## src/rtl/tdm_demux.sv

```systemverilog
// ---------------------------------------------------------------------------
// tdm_demux
//
// Receive-side demultiplexer for a time-division serial stream. The
// transmitter sends one bit per slot, slot 0 first, with frame_sync marking
// slot 0. The block tracks the slot index and aligns to the sync marker with
// a HUNT -> CHECK -> LOCK state machine. While locked it presents each
// completed frame as a registered parallel word with a one-cycle strobe.
//
// Ports:
//   clk        in   1      rising-edge clock
//   rst_n      in   1      synchronous active-low reset
//   din        in   1      serial data bit for the current slot
//   din_valid  in   1      qualifies din and frame_sync
//   frame_sync in   1      marks the slot-0 bit of a frame
//   Y          out  N_CH   recovered frame word, Y[k] = bit from slot k
//   y_valid    out  1      one-cycle pulse when Y updates
//   S          out  SEL_W  slot index expected for the next valid bit
//   locked     out  1      high while in LOCK
//   sync_err   out  1      one-cycle pulse on a sync placement error
// ---------------------------------------------------------------------------
module tdm_demux #(
    parameter int N_CH           = 4,
    parameter int SEL_W          = 2,
    parameter int FRAMES_TO_LOCK = 2,
    parameter int MISS_TO_UNLOCK = 2
) (
    input  logic             clk,
    input  logic             rst_n,
    input  logic             din,
    input  logic             din_valid,
    input  logic             frame_sync,
    output logic [N_CH-1:0]  Y,
    output logic             y_valid,
    output logic [SEL_W-1:0] S,
    output logic             locked,
    output logic             sync_err
);

    localparam int GOOD_W = $clog2(FRAMES_TO_LOCK + 1);
    localparam int MISS_W = $clog2(MISS_TO_UNLOCK + 1);

    localparam logic [SEL_W-1:0]  LAST_SLOT  = SEL_W'(N_CH - 1);
    localparam logic [GOOD_W-1:0] GOOD_LOCK  = GOOD_W'(FRAMES_TO_LOCK);
    localparam logic [MISS_W-1:0] MISS_LIMIT = MISS_W'(MISS_TO_UNLOCK);

    typedef enum logic [1:0] {
        HUNT,
        CHECK,
        LOCK
    } state_t;

    state_t            state;
    logic [N_CH-1:0]   frame;
    logic [GOOD_W-1:0] good_cnt;
    logic [MISS_W-1:0] miss_cnt;

    logic              slot0;
    logic              lock_err;
    logic [GOOD_W-1:0] good_next;
    logic [MISS_W-1:0] miss_next;
    logic              unlock;
    logic [N_CH-1:0]   full_frame;

    always_comb begin
        slot0      = (S == '0);
        // In LOCK a sample is wrong if sync is missing at slot 0 or present
        // anywhere else; either case counts as a single miss.
        lock_err   = slot0 ? !frame_sync : frame_sync;
        good_next  = good_cnt + 1'b1;
        miss_next  = miss_cnt + 1'b1;
        unlock     = lock_err && (miss_next == MISS_LIMIT);
        // The last-slot bit is merged directly so Y updates on the same edge
        // that samples it.
        full_frame            = frame;
        full_frame[LAST_SLOT] = din;
    end

    always_ff @(posedge clk) begin
        if (!rst_n) begin
            state    <= HUNT;
            frame    <= '0;
            good_cnt <= '0;
            miss_cnt <= '0;
            S        <= '0;
            Y        <= '0;
            y_valid  <= 1'b0;
            locked   <= 1'b0;
            sync_err <= 1'b0;
        end else begin
            y_valid  <= 1'b0;
            sync_err <= 1'b0;
            if (din_valid) begin
                case (state)
                    HUNT: begin
                        if (frame_sync) begin
                            frame[0] <= din;
                            S        <= SEL_W'(1);
                            good_cnt <= GOOD_W'(1);
                            state    <= CHECK;
                        end
                    end

                    CHECK: begin
                        if (frame_sync) begin
                            // Any sync restarts a frame at slot 0; only a
                            // correctly placed one advances toward lock.
                            frame[0] <= din;
                            S        <= SEL_W'(1);
                            if (slot0) begin
                                good_cnt <= good_next;
                                if (good_next == GOOD_LOCK) begin
                                    state    <= LOCK;
                                    locked   <= 1'b1;
                                    miss_cnt <= '0;
                                end
                            end else begin
                                sync_err <= 1'b1;
                                good_cnt <= GOOD_W'(1);
                            end
                        end else if (slot0) begin
                            sync_err <= 1'b1;
                            S        <= '0;
                            state    <= HUNT;
                        end else begin
                            frame[S] <= din;
                            S        <= S + 1'b1;
                        end
                    end

                    LOCK: begin
                        if (lock_err) begin
                            sync_err <= 1'b1;
                        end
                        if (unlock) begin
                            state    <= HUNT;
                            locked   <= 1'b0;
                            S        <= '0;
                            miss_cnt <= '0;
                            frame    <= '0;
                        end else begin
                            // Counter free-runs; syncs never realign it here.
                            frame[S] <= din;
                            S        <= S + 1'b1;
                            if (lock_err) begin
                                miss_cnt <= miss_next;
                            end else if (slot0) begin
                                miss_cnt <= '0;
                            end
                            if (S == LAST_SLOT) begin
                                Y       <= full_frame;
                                y_valid <= 1'b1;
                            end
                        end
                    end

                    default: begin
                        state <= HUNT;
                        S     <= '0;
                    end
                endcase
            end
        end
    end

endmodule

```

## config.mk

```make
export PLATFORM = ihp-sg13g2
export DESIGN_NAME = tdm_demux
export DESIGN_NICKNAME = d
export VERILOG_FILES = /design/src/rtl/tdm_demux.sv
export SDC_FILE = /design/constraint.sdc
export NUM_CORES = 1
export LEC_CHECK = 0
export BUFFER_PORTS_ARGS = -buffer_cell sg13g2_buf_2
export CELL_PAD_IN_SITES_DETAIL_PLACEMENT = 0
export CELL_PAD_IN_SITES_GLOBAL_PLACEMENT = 1
export CORE_MARGIN = 24
export CORE_UTILIZATION = 42
export CTS_BUF_LIST = sg13g2_buf_8
export CTS_CLUSTER_DIAMETER = 200
export DETAILED_ROUTE_END_ITERATION = 7
export PLACE_DENSITY_LB_ADDON = 0.1
export SYNTH_ARGS = -nofsm -noshare
export SYNTH_HDL_FRONTEND = slang
export SYNTH_SLANG_ARGS = --single-unit
```

## constraint.sdc

```tcl
create_clock -name clk -period 0.91 [get_ports clk]
set_input_delay 0.091 -clock clk [delete_from_list [all_inputs] [get_ports clk]]
set_output_delay 0.091 -clock clk [all_outputs]
set_load 0.01 [all_outputs]
```

# [Yosys cells after proc, flatten, opt, wreduce, memory -nomap -nowiden]
# Index checks and enable logic that the tools add are counted.
[word_totals] regBits=19 inputBits=5 output_inout_bits=9 wordCells=94
[op_classes] add_sub_neg=3 n_lt_le_gt_ge=2 n_eq_ne=15 n_mux=42 bitwise=4 reduce_logical=18
[ops] op="$mux W2" count=16
[ops] op="$reduce_and A4 Y1" count=4
[ops] op="$ne A2 B2 Y1 const B" count=7
[ops] op="$mux W1" count=13
[ops] op="$pmux W2 S3" count=2
[ops] op="$reduce_and A6 Y1" count=2
[ops] op="$eq A2 B2 Y1 const B" count=4
[ops] op="$mux W4" count=2
[ops] op="$pmux W2 S2" count=2
[ops] op="$add A2 B1 Y2 const B" count=3
[ops] op="$ne A3 B3 Y1 const B" count=2
[ops] op="$pmux W3 S2" count=1
[ops] op="$reduce_and A5 Y1" count=1
[ops] op="$bwmux W4" count=1
[ops] op="$logic_not A2 Y1" count=2
[ops] op="$ne A4 B4 Y1 const B" count=1
[ops] op="$not A1 Y1" count=4
[ops] op="$pmux W1 S2" count=2
[ops] op="$reduce_and A2 Y1" count=2
[ops] op="$reduce_bool A2 Y1" count=2
[ops] op="$reduce_or A4 Y1" count=1
[ops] op="$lt A2 B3 Y1 const B" count=1
[ops] op="$mux W3" count=1
[ops] op="$pmux W1 S3" count=1
[ops] op="other kinds (6)" count=7

# [Depth between registers and ports, before layout]
# Gate-level depths: netlist (run 1).
[depth] word_depth=8 mapped_depth=6 mapped_depth_nobuf=5

# [Least setup slack after synthesis (run 1)]
# Ideal clock, no wire load.
[synth_path] path_kind="register to register" from="register S[0]" to="register frame[0]" setup_ns=0.126 arrival_time_ns=0.892 t_required_ns=0.784 path_slack_ns=-0.107 stages_incl_launch_ff=7 path_buffers=1 synth_period_minus_slack_ns=1.017 cell_sequence="dfrbpq_1 buf_8 or3_2 a21oi_2 o21ai_1 a221oi_1 nor3_1"
[synth_between] elab_chain_cells=8 word_cells_on_any_way=15 cone_classes="order compare: 2; eq/ne: 1; mux: 8; reduce/logical: 4"
[synth_lines] item="start, declared" line="35" text="output logic [SEL_W-1:0] S,"
[synth_lines] item="start signal, assigned" line="127" text="S <= S + 1'b1;"
[synth_lines] item="start signal, assigned" line="144" text="S <= S + 1'b1;"
[synth_lines] item="$lt A2 B3 Y1 (implied by the code) / $ge A2 B1 Y1 (equally long branches)" line="126, 143"
[synth_lines] item="$logic_and A1 B1 Y1 (implied by the code)" line="126, 143"
[synth_lines] item="$mux W1 (implied by the code)" line="126, 143"
[synth_lines] item="$demux W1 S2" line="126, 143"
[synth_lines] item="$bwmux W4" line="126, 143"
[synth_lines] item="$mux W4" line="121" text="end else if (slot0) begin"
[synth_lines] item="$mux W1" line="105" text="if (frame_sync) begin"
[synth_lines] item="$pmux W1 S3" line="94" text="case (state)"
[synth_lines] item="end signal, assigned" line="97" text="frame[0] <= din;"
[synth_lines] item="end signal, assigned by index" line="126" text="frame[S] <= din;"
[synth_lines] item="end signal, assigned by index" line="143" text="frame[S] <= din;"
[synth_lines] item="end, declared" line="54" text="logic [N_CH-1:0] frame;"
# Parallel ways exist; a longest one is shown, timed or not. The select of a mux whose other input is x is not followed.
# A chain may end at the register's enable or synchronous reset.

# [Final worst setup path (run 1)]
[layout_path] from="register S[1]" to="register Y[0]"
[layout_between] elab_chain_cells=5 word_cells_on_any_way=6 cone_classes="eq/ne: 1; mux: 1; bitwise: 1; reduce/logical: 3"
[layout_lines] item="$logic_not A2 Y1" line="66" text="slot0 = (S == '0);"
[layout_lines] item="$mux W1" line="69" text="lock_err = slot0 ? !frame_sync : frame_sync;"
[layout_lines] item="$logic_and A1 B1 Y1" line="72" text="unlock = lock_err && (miss_next == MISS_LIMIT);"
[layout_lines] item="$not A1 Y1 (no source line)"
[layout_lines] item="$reduce_and A4 Y1 (no source line) *"
[layout_lines] item="end signal, assigned" line="151" text="Y <= full_frame;"
[layout_lines] item="end, declared" line="33" text="output logic [N_CH-1:0] Y,"
# Every way passes the cells marked *; elsewhere a longest branch is shown, timed or not.

==> results of run 1 <==
worst max-delay path, stage by stage (launching register included):
cell and delay [ns]:
dfrbpq_2 0.20, o21ai_1 0.14, a21oi_2 0.12, buf_1 0.09, nor3_2 0.10, buf_8 0.11
nand2b_1 0.08, a21oi_2 0.05
logic make-up (layout without fill, tap and decap cells):
family	Yosys count	in the layout
buffers and inverters	12	77
muxes	5	5
other	1	18
xor gates and xnor gates	1	1
DFF	18	18
AOI/OAI and AO/OA	29	29
and+or+nand+nor	57	57
repair_timing:
item / in CTS / in global routing
pin swaps: 11 / 19
endpoints found under the setup margin: 15 / 17
gates cloned: 0 / 0
setup buffers: 5 / 9
gates resized for setup: 8 / 26
power by group through the flow:
stage | clock (W) | combinational, W | sequential [W]
3_3_place_gp | 0 | 0.000139 | 0.00111
5_1_grt | 0.000690 | 0.000188 | 0.00110
4_1_cts | 0.000661 | 0.000149 | 0.00110
6_report | 0.000641 | 0.000171 | 0.00110
3_5_place_dp | 0 | 0.000141 | 0.00111
2_1_floorplan | 0 | 0.0000959 | 0.00111
area by class of cell:
cell class	instances	area share
clock buffer	5	0.0431
clock inverter	3	0.00597
inverter	6	0.0119
multi-input combinational	92	0.354
sequential	18	0.325
tie	18	0.0478
timing repair buffer	63	0.212
per-layer routing:
| layer | global-route usage | up-vias | part of all wire |
|---|---|---|---|
| Metal5 | 0 | - | 0 |
| Metal4 | 0.000741 | 0 | 0.035 |
| Metal3 | 0.0611 | 23 | 0.38 |
| Metal2 | 0.117 | 446 | 0.59 |
| Metal1 | - | 575 | - |
final timing paths:
check | endpoint | from
max reg2reg | Y[0] | S[1]
min reg2reg | miss_cnt[1] | miss_cnt[1]
min | state[0] | rst_n
max | Y[0] | S[1]
cell usage after synthesis (all sizes together):
| cell type | count | share of area |
|---|---|---|
| a22oi | 2 | 0.012 |
| a221oi | 1 | 0.0077 |
| or3 | 2 | 0.014 |
| or2 | 2 | 0.011 |
| and2 | 4 | 0.019 |
| a21oi | 13 | 0.065 |
| nand2b | 8 | 0.041 |
| nor4 | 1 | 0.0058 |
| dfrbpq | 18 | 0.47 |
| nand4 | 2 | 0.012 |
| nor2b | 9 | 0.043 |
| tiehi | 1 | 0.0039 |
| nand2 | 12 | 0.046 |
| buf | 6 | 0.039 |
| inv | 6 | 0.017 |
| nand3 | 4 | 0.019 |
| nor3 | 4 | 0.023 |
| xnor2 | 1 | 0.0077 |
| nor2 | 9 | 0.035 |
| mux2 | 5 | 0.048 |
| o21ai | 13 | 0.063 |
stage by stage:
| stage | cells | worst slack (ns) | TNS, ns | total power [W] |
|---|---|---|---|---|
| 2_1_floorplan | 140 | -0.0586 | -0.280 | 0.00120 |
| 3_3_place_gp | 183 | -0.0843 | -0.322 | 0.00125 |
| 3_5_place_dp | 183 | -0.106 | -0.602 | 0.00125 |
| 4_1_cts | 196 | -0.0891 | -0.611 | 0.00191 |
| 5_1_grt | 205 | -0.193 | -2.03 | 0.00198 |
| 6_report | 205 | -0.108 | -0.878 | 0.00191 |
state kept, by name, summed over array words and instances, names as in the netlist:
register	count
Y	4
y_valid	1
sync_err	1
good_cnt	2
state	2
locked	1
miss_cnt	2
frame	3
S	2
==> results.toml, run 1 <==
[status]
status = "finished, violations left"
violations = "negative setup slack"

[sta]
tightest_slew_ns = 0.160
timing.final.crit_share = 1.12
drv_fanout = 0
max-slew-margin-rel = 0.936
setup_viol = 16
clock-skew-final_ns = 0.00309
setup_slack_ns = -0.108
rsz0062_at_grt = "true"
fmax_mhz = 982
final_hold_viol_count = 0
holdWs_ns = 0.154
min_period_ns = 1.02
slew_violations = 0

[setup_path]
critPathKind = "register to register"
end_kind = "register"
worstPathArrival_ns = 1.04
cp.required_ns = 0.93
r2r_slack_ns = -0.11
reg2regPathDepth = 7
worstSetupStartpointType = "register"
path_max_fanout = 8

[routing]
metal3_length_microns = 1520
wl_metal4_microns = 142
drt_iter0_markers = 116
drc = 0
drt-wirelength-per-cell_microns = 19.7
wl_metal2_microns = 2380
vias_per_cell = 5.09
drt_pass1_iterations = 4
routed_wl_microns = 4040
drtAntennaViolNets = 0
vias = 1044

[power]
p_clk_frac = 0.335
p_comb_frac = 0.089
pwr-share-seq = 0.575
power_density_nw_per_um2 = 700
p_leak_nw = 111
ir_drop_mv = 3.84
p_int_w = 0.00158
switching_share = 0.172
switchingPower_w = 0.000329

[global_route]
grt_overflow_total = 0
grt_max_degree = 9
antenna_found_initial = 0
grt_pass1_wl_microns = 5960
track_usage = 0.0430
grt_pass1_vias = 1036

[clocking]
clk_latency_ns = 0.14
clkSinkCount = 18
numCtsBuffers = 5
cts_tree = "done"
cts-root-buf = "buf_8"
path_clk_slew_ns = 0.03
cts_buffer_depth = 2
ctsHoldBuffers = 0
htreeDepth = 2

[synthesis]
avgSynthCellArea_sq_um = 15.3
syn_inst = 123
synthMuxAreaShare = 0.0481
synthSimpleGateAreaFrac = 0.270
synth_area_sq_um = 1890
synthDistinctLibCells = 29
ys_ff_latch = 18
ys_seq_area_frac = 0.468
synth_compound_area_frac = 0.147
ys.warnings.count = 1
synth_comb_area_leader = "simple AND/OR/NAND/NOR gates"
synth_xor_area_frac = 0.00770

[cells_and_area]
final_common_cell = "buf_1"
nets = 209
multi_input_area_sq_um = 969
diodes = 0
layout_common_cells = "buf_1, buf_2, tiehi"
areaGrowthSynthToFinish_pct = 45.0
fin_util = 0.638
layout-drive-gt1-share = 0.288
final_area_sq_um = 2730
nFillCells = 238
final-seq-area_sq_um = 889

[flow_run]
drv_cap = 0

[placed_design]
dp_hpwl_microns = 2890
post_dp_cell_area_sq_um = 2340
portBuffers = 13
routabilityCongestion = 0.456

[die]
ioPinCount = 14
placementRows = 17
die_x_microns = 115
initial_core_util = 0.440
taps = 0
die_h_microns = 115
core_area_sq_um = 4290
dieArea_sq_um = 13200

[min_path]
hold_class = "primary input to register"
holdPathStages = 2
Power figures use the tool's default switching activity.
==> run 2: changes to the inputs <==
--- a/config.mk
+++ b/config.mk
@@ -9,11 +9,11 @@
 export CELL_PAD_IN_SITES_DETAIL_PLACEMENT = 0
 export CELL_PAD_IN_SITES_GLOBAL_PLACEMENT = 1
 export CORE_MARGIN = 24
-export CORE_UTILIZATION = 42
+export CORE_UTILIZATION = 40
 export CTS_BUF_LIST = sg13g2_buf_8
 export CTS_CLUSTER_DIAMETER = 200
 export DETAILED_ROUTE_END_ITERATION = 7
-export PLACE_DENSITY_LB_ADDON = 0.1
+export PLACE_DENSITY = 0.74
 export SYNTH_ARGS = -nofsm -noshare
 export SYNTH_HDL_FRONTEND = slang
 export SYNTH_SLANG_ARGS = --single-unit
==> results.toml, run 2 (synthesis results as in run 1) <==
[status]
status = "finished, violations left"
violations = "negative setup slack"

[power]
ir_drop_mv = 6.62
p_leak_nw = 123
total_power_w = 0.00190
switching_share = 0.167
pwr-share-seq = 0.578
switchingPower_w = 0.000319
power_density_nw_per_um2 = 706
p_comb_frac = 0.090
p_clk_frac = 0.332
p_int_w = 0.00159

[sta]
tightest_slew_ns = 0.186
min_period_ns = 1.07
setup_viol = 17
max-slew-margin-rel = 0.926
setup_slack_ns = -0.160
drv_fanout = 0
final_hold_viol_count = 0
slew_violations = 0
fmax_mhz = 935
timing.final.crit_share = 1.18
rsz0062_at_grt = "true"
clock-skew-final_ns = 0.00240

[routing]
drt-wirelength-per-cell_microns = 19.0
drc = 0
drt_pass1_iterations = 4
vias = 1102
drtAntennaViolNets = 0
routed_wl_microns = 3920
drt_iter0_markers = 97
vias_per_cell = 5.35

[clocking]
clk_latency_ns = 0.14
cts_buffer_depth = 2
cts-root-buf = "buf_8"
clkSinkCount = 18
cts_tree = "done"
htreeDepth = 2
numCtsBuffers = 5
ctsHoldBuffers = 0
path_clk_slew_ns = 0.03

[global_route]
antenna_found_initial = 0
grt_max_degree = 9
track_usage = 0.0400
grt_pass1_vias = 1080
grt_pass1_wl_microns = 6280
grt_overflow_total = 0

[cells_and_area]
layout_common_cells = "buf_1, buf_2, tiehi"
largest-register = "Y"
nets = 210
top_regs = "Y (4), frame (3)"
areaGrowthSynthToFinish_pct = 43.1
layout-drive-gt1-share = 0.272
diodes = 0
largest_reg_flops = 4
final_area_sq_um = 2700
final_common_cell = "buf_1"

[placed_design]
preCtsSetupSlack_ns = -0.150
routabilityCongestion = 0.488
dp_hpwl_microns = 3050
post_dp_cell_area_sq_um = 2370
portBuffers = 13

[die]
dieArea_sq_um = 13600
taps = 0
placementRows = 17
initial_core_util = 0.427
die_x_microns = 117
die_h_microns = 117
ioPinCount = 14
core_area_sq_um = 4410

[setup_path]
rr_endpoint = "Y[0]"
path_max_fanout = 8
reg2reg_from = "S[1]"
critPathKind = "register to register"
crit_end = "Y[0]"
r2r_slack_ns = -0.16
reg2regPathDepth = 7
worstPathArrival_ns = 1.09
end_kind = "register"
cp.required_ns = 0.93
worstSetupStartpoint = "S[1]"
worstSetupStartpointType = "register"

[min_path]
hold_class = "primary input to register"

[flow_run]
drv_cap = 0
==> run 2: layout make-up <==
class | instances | area, sq um
clock buffer | 5 | 118
clock inverter | 3 | 16.3
fill | 238 | 1710
inverter | 6 | 32.7
multi-input combinational | 92 | 978
sequential | 18 | 889
tie | 18 | 131
timing repair buffer | 64 | 533
==> run 2: repair_timing <==
action | in CTS | in global routing
setup buffers | 8 | 5
gates resized for setup | 13 | 18
pin swaps | 13 | 16
cloned | 0 | 0
endpoints found under the setup margin | 16 | 18
==> run 2: critical path, cell delays in order (launching register included) <==
cell and delay, ns:
dfrbpq_2 0.20, o21ai_1 0.17, a21oi_2 0.13, buf_1 0.10, nor3_2 0.11, buf_8 0.12
nand2b_1 0.08, a21oi_2 0.05
==> run 2: power groups by stage <==
| stage | Combinational (W) | Clock [W] | Sequential (W) |
|---|---|---|---|
| 2_1_floorplan | 0.0000959 | 0 | 0.00111 |
| 3_3_place_gp | 0.000141 | 0 | 0.00111 |
| 3_5_place_dp | 0.000142 | 0 | 0.00111 |
| 4_1_cts | 0.000151 | 0.000649 | 0.00110 |
| 5_1_grt | 0.000190 | 0.000692 | 0.00110 |
| 6_report | 0.000172 | 0.000632 | 0.00110 |
==> run 2: worst min-delay path by stage <==
stage,startpoint,slack [ns],cells after the start,endpoint
floorplan,rst_n,0.18,2,miss_cnt[1]
global placement,miss_cnt[1],0.26,2,miss_cnt[1]
detailed placement,miss_cnt[1],0.27,2,miss_cnt[1]
CTS,rst_n,0.16,3,miss_cnt[1]
global route,rst_n,0.17,2,state[0]
finish,rst_n,0.16,2,state[0]
==> run 2: per-layer routing <==
| metal | track usage | up-vias | routed length, microns |
|---|---|---|---|
| Metal4 | 0 | 0 | 147 |
| Metal1 | - | 576 | - |
| Metal2 | 0.0997 | 493 | 2140 |
| Metal5 | 0 | - | 0 |
| Metal3 | 0.0645 | 33 | 1630 |
==> run 2: metrics by stage <==
stage / utilization / setup TNS [ns] / instances / hold slack [ns]
after floorplan: - / -0.280 / 140 / 0.177
final: 0.612 / -1.56 / 206 / 0.160
after global routing: 0.612 / -2.82 / 206 / 0.172
after CTS: 0.587 / -1.17 / 201 / 0.156
after global placement: 0.536 / -0.589 / 187 / 0.260
after detailed placement: 0.536 / -1.05 / 187 / 0.266
==> run 3: changes to the inputs <==
--- a/config.mk
+++ b/config.mk
@@ -5,6 +5,7 @@
 export SDC_FILE = /design/constraint.sdc
 export NUM_CORES = 1
 export LEC_CHECK = 0
+export ABC_AREA = 1
 export BUFFER_PORTS_ARGS = -buffer_cell sg13g2_buf_2
 export CELL_PAD_IN_SITES_DETAIL_PLACEMENT = 0
 export CELL_PAD_IN_SITES_GLOBAL_PLACEMENT = 1
@@ -13,7 +14,7 @@
 export CTS_BUF_LIST = sg13g2_buf_8
 export CTS_CLUSTER_DIAMETER = 200
 export DETAILED_ROUTE_END_ITERATION = 7
-export PLACE_DENSITY = 0.74
+export PLACE_DENSITY = 0.76
 export SYNTH_ARGS = -nofsm -noshare
 export SYNTH_HDL_FRONTEND = slang
 export SYNTH_SLANG_ARGS = --single-unit
==> results.toml, run 3 <==
[sta]
setup_viol = 12
timing.final.crit_share = 1.07
min_period_ns = 0.969
max-slew-margin-rel = 0.933
setup_slack_ns = -0.0592
setup_tns_ns = -0.345
clock-skew-final_ns = 0.00374
rsz0062_at_grt = "true"
final_hold_viol_count = 0
fmax_mhz = 1030
drv_fanout = 0
slew_violations = 0
tightest_slew_ns = 0.169

[routing]
drt_pass1_iterations = 4
drtAntennaViolNets = 0
drt-wirelength-per-cell_microns = 16.8
drc = 0
vias_per_cell = 5.06
vias = 1174
routed_wl_microns = 3890
drt_iter0_markers = 107

[synthesis]
synth_top_cells_by_count = "nand2_1, nor2_1, dfrbpq_1"
synth_top_area_cell = "dfrbpq_1"
synth_comb_area_leader = "simple AND/OR/NAND/NOR gates"
synth_xor_area_frac = 0.00750
synth_compound_area_frac = 0.0937
synth_area_sq_um = 1940
synthFlopType = "dfrbpq_1"
synth_top_area_share = 0.455
synthSimpleGateAreaFrac = 0.374
syn_inst = 149
synth_most_common_cell = "nand2_1"
yosys-top-cells-area = "dfrbpq_1, nand2_1, nor2_1"
ys.warnings.count = 1
synthMuxAreaShare = 0
ys_seq_area_frac = 0.455
synthDistinctLibCells = 21
avgSynthCellArea_sq_um = 13.0
ys_ff_latch = 18

[clocking]
clk_latency_ns = 0.14
clkSinkCount = 18
path_clk_slew_ns = 0.03
numCtsBuffers = 5
cts-root-buf = "buf_8"
cts_tree = "done"
htreeDepth = 2
cts_buffer_depth = 2

[global_route]
track_usage = 0.0403
grt_pass1_wl_microns = 6140
grt_pass1_vias = 1121
grt_max_degree = 8
grt_overflow_total = 0
antenna_found_initial = 0

[power]
power_density_nw_per_um2 = 812
total_power_w = 0.00223
p_leak_nw = 114
ir_drop_mv = 7.99

[setup_path]
path_depth = 7
path_max_fanout = 5
cp.required_ns = 0.91
slowest_stage = "dfrbpq_2"
cp_cell_sequence = "nor2_2 -> nand2_2 -> nand3_1 -> buf_2 -> buf_1 -> nand3_1 -> a21oi_1"
critPathMostFrequentCell = "nand3_1"
critPathKind = "register to register"
slowest_delay_ns = 0.20
critical_path_buf_inv_count = 2
end_kind = "register"
cp_top_family = "simple AND/OR/NAND/NOR gates"
worstSetupStartpointType = "register"
reg2regPathDepth = 7
worstPathArrival_ns = 0.97

[die]
ioPinCount = 14
die_h_microns = 118
core_area_sq_um = 4440
initial_core_util = 0.436
placementRows = 17
taps = 0
dieArea_sq_um = 13800
die_x_microns = 118

[flow_run]
drv_cap = 0

[placed_design]
routabilityCongestion = 0.480
portBuffers = 13
dp_hpwl_microns = 2940

[cells_and_area]
final_common_cell = "buf_1"
largest_reg_flops = 4
layout-drive-gt1-share = 0.263
diodes = 0
areaGrowthSynthToFinish_pct = 41.9
nFillCells = 270
layout_common_cells = "buf_1, nand2_1, buf_2"
top_regs = "Y (4), frame (3)"
largest-register = "Y"
nets = 237

[min_path]
holdPathStages = 3
hold_class = "primary input to register"

[status]
violations = "negative setup slack"
status = "finished, violations left"
==> run 3: worst paths after layout <==
kind,start,slack (ns),endpoint
worst min register to register,miss_cnt[1],0.29,miss_cnt[1]
worst max register to register,S[0],-0.06,S[0]
worst max-delay path,S[0],-0.06,S[0]
worst min-delay path,rst_n,0.16,Y[0]
==> run 3: cells by family after synthesis <==
| logic type | count (synthesis) |
|---|---|
| and+or+nand+nor | 88 |
| DFF | 18 |
| buffers and inverters | 21 |
| xor gates and xnor gates | 1 |
| other | 1 |
| AOI/OAI and AO/OA | 20 |
==> run 3: what timing repair did <==
item,CTS,global route
endpoints found under the setup margin,13,18
hold buffers,0,0
pin swaps,5,13
setup buffers,8,9
resized for setup,6,21
==> run 3: where the power goes <==
part           switching, W  internal, W
registers         0.0000223      0.00114
clock network      0.000226     0.000411
logic              0.000248     0.000183
==> run 3: layout make-up <==
class | instances | area (sq um) | area share
clock buffer | 5 | 118 | 0.0429
clock inverter | 2 | 10.9 | 0.00396
inverter | 20 | 122 | 0.0443
multi-input combinational | 109 | 1010 | 0.366
sequential | 18 | 889 | 0.324
tie | 18 | 131 | 0.0476
timing repair buffer | 60 | 472 | 0.172
==> run 3: metrics by stage <==
step                area, sq um   util  hold WS (ns)  setup WS (ns)  cells
floorplan                  2070      -         0.177         -0.104    166
CTS                        2610  0.589         0.152        -0.0346    224
global placement           2410  0.542         0.266        -0.0579    209
global route               2750  0.618         0.166         -0.149    232
detailed placement         2410  0.542         0.271        -0.0881    209
finish                     2750  0.618         0.164        -0.0592    232
==> run 3: worst reg2reg max path, stage by stage (launching register included) <==
cell	delay, ns
dfrbpq_2	0.20
nor2_2	0.12
nand2_2	0.06
nand3_1	0.07
buf_2	0.11
buf_1	0.07
nand3_1	0.08
a21oi_1	0.11
==> run 3: metal layers <==
metal | GRT usage | wire, microns
Metal3 | 0.0707 | 1790
Metal2 | 0.0929 | 1940
Metal5 | 0 | 0
Metal4 | 0 | 165
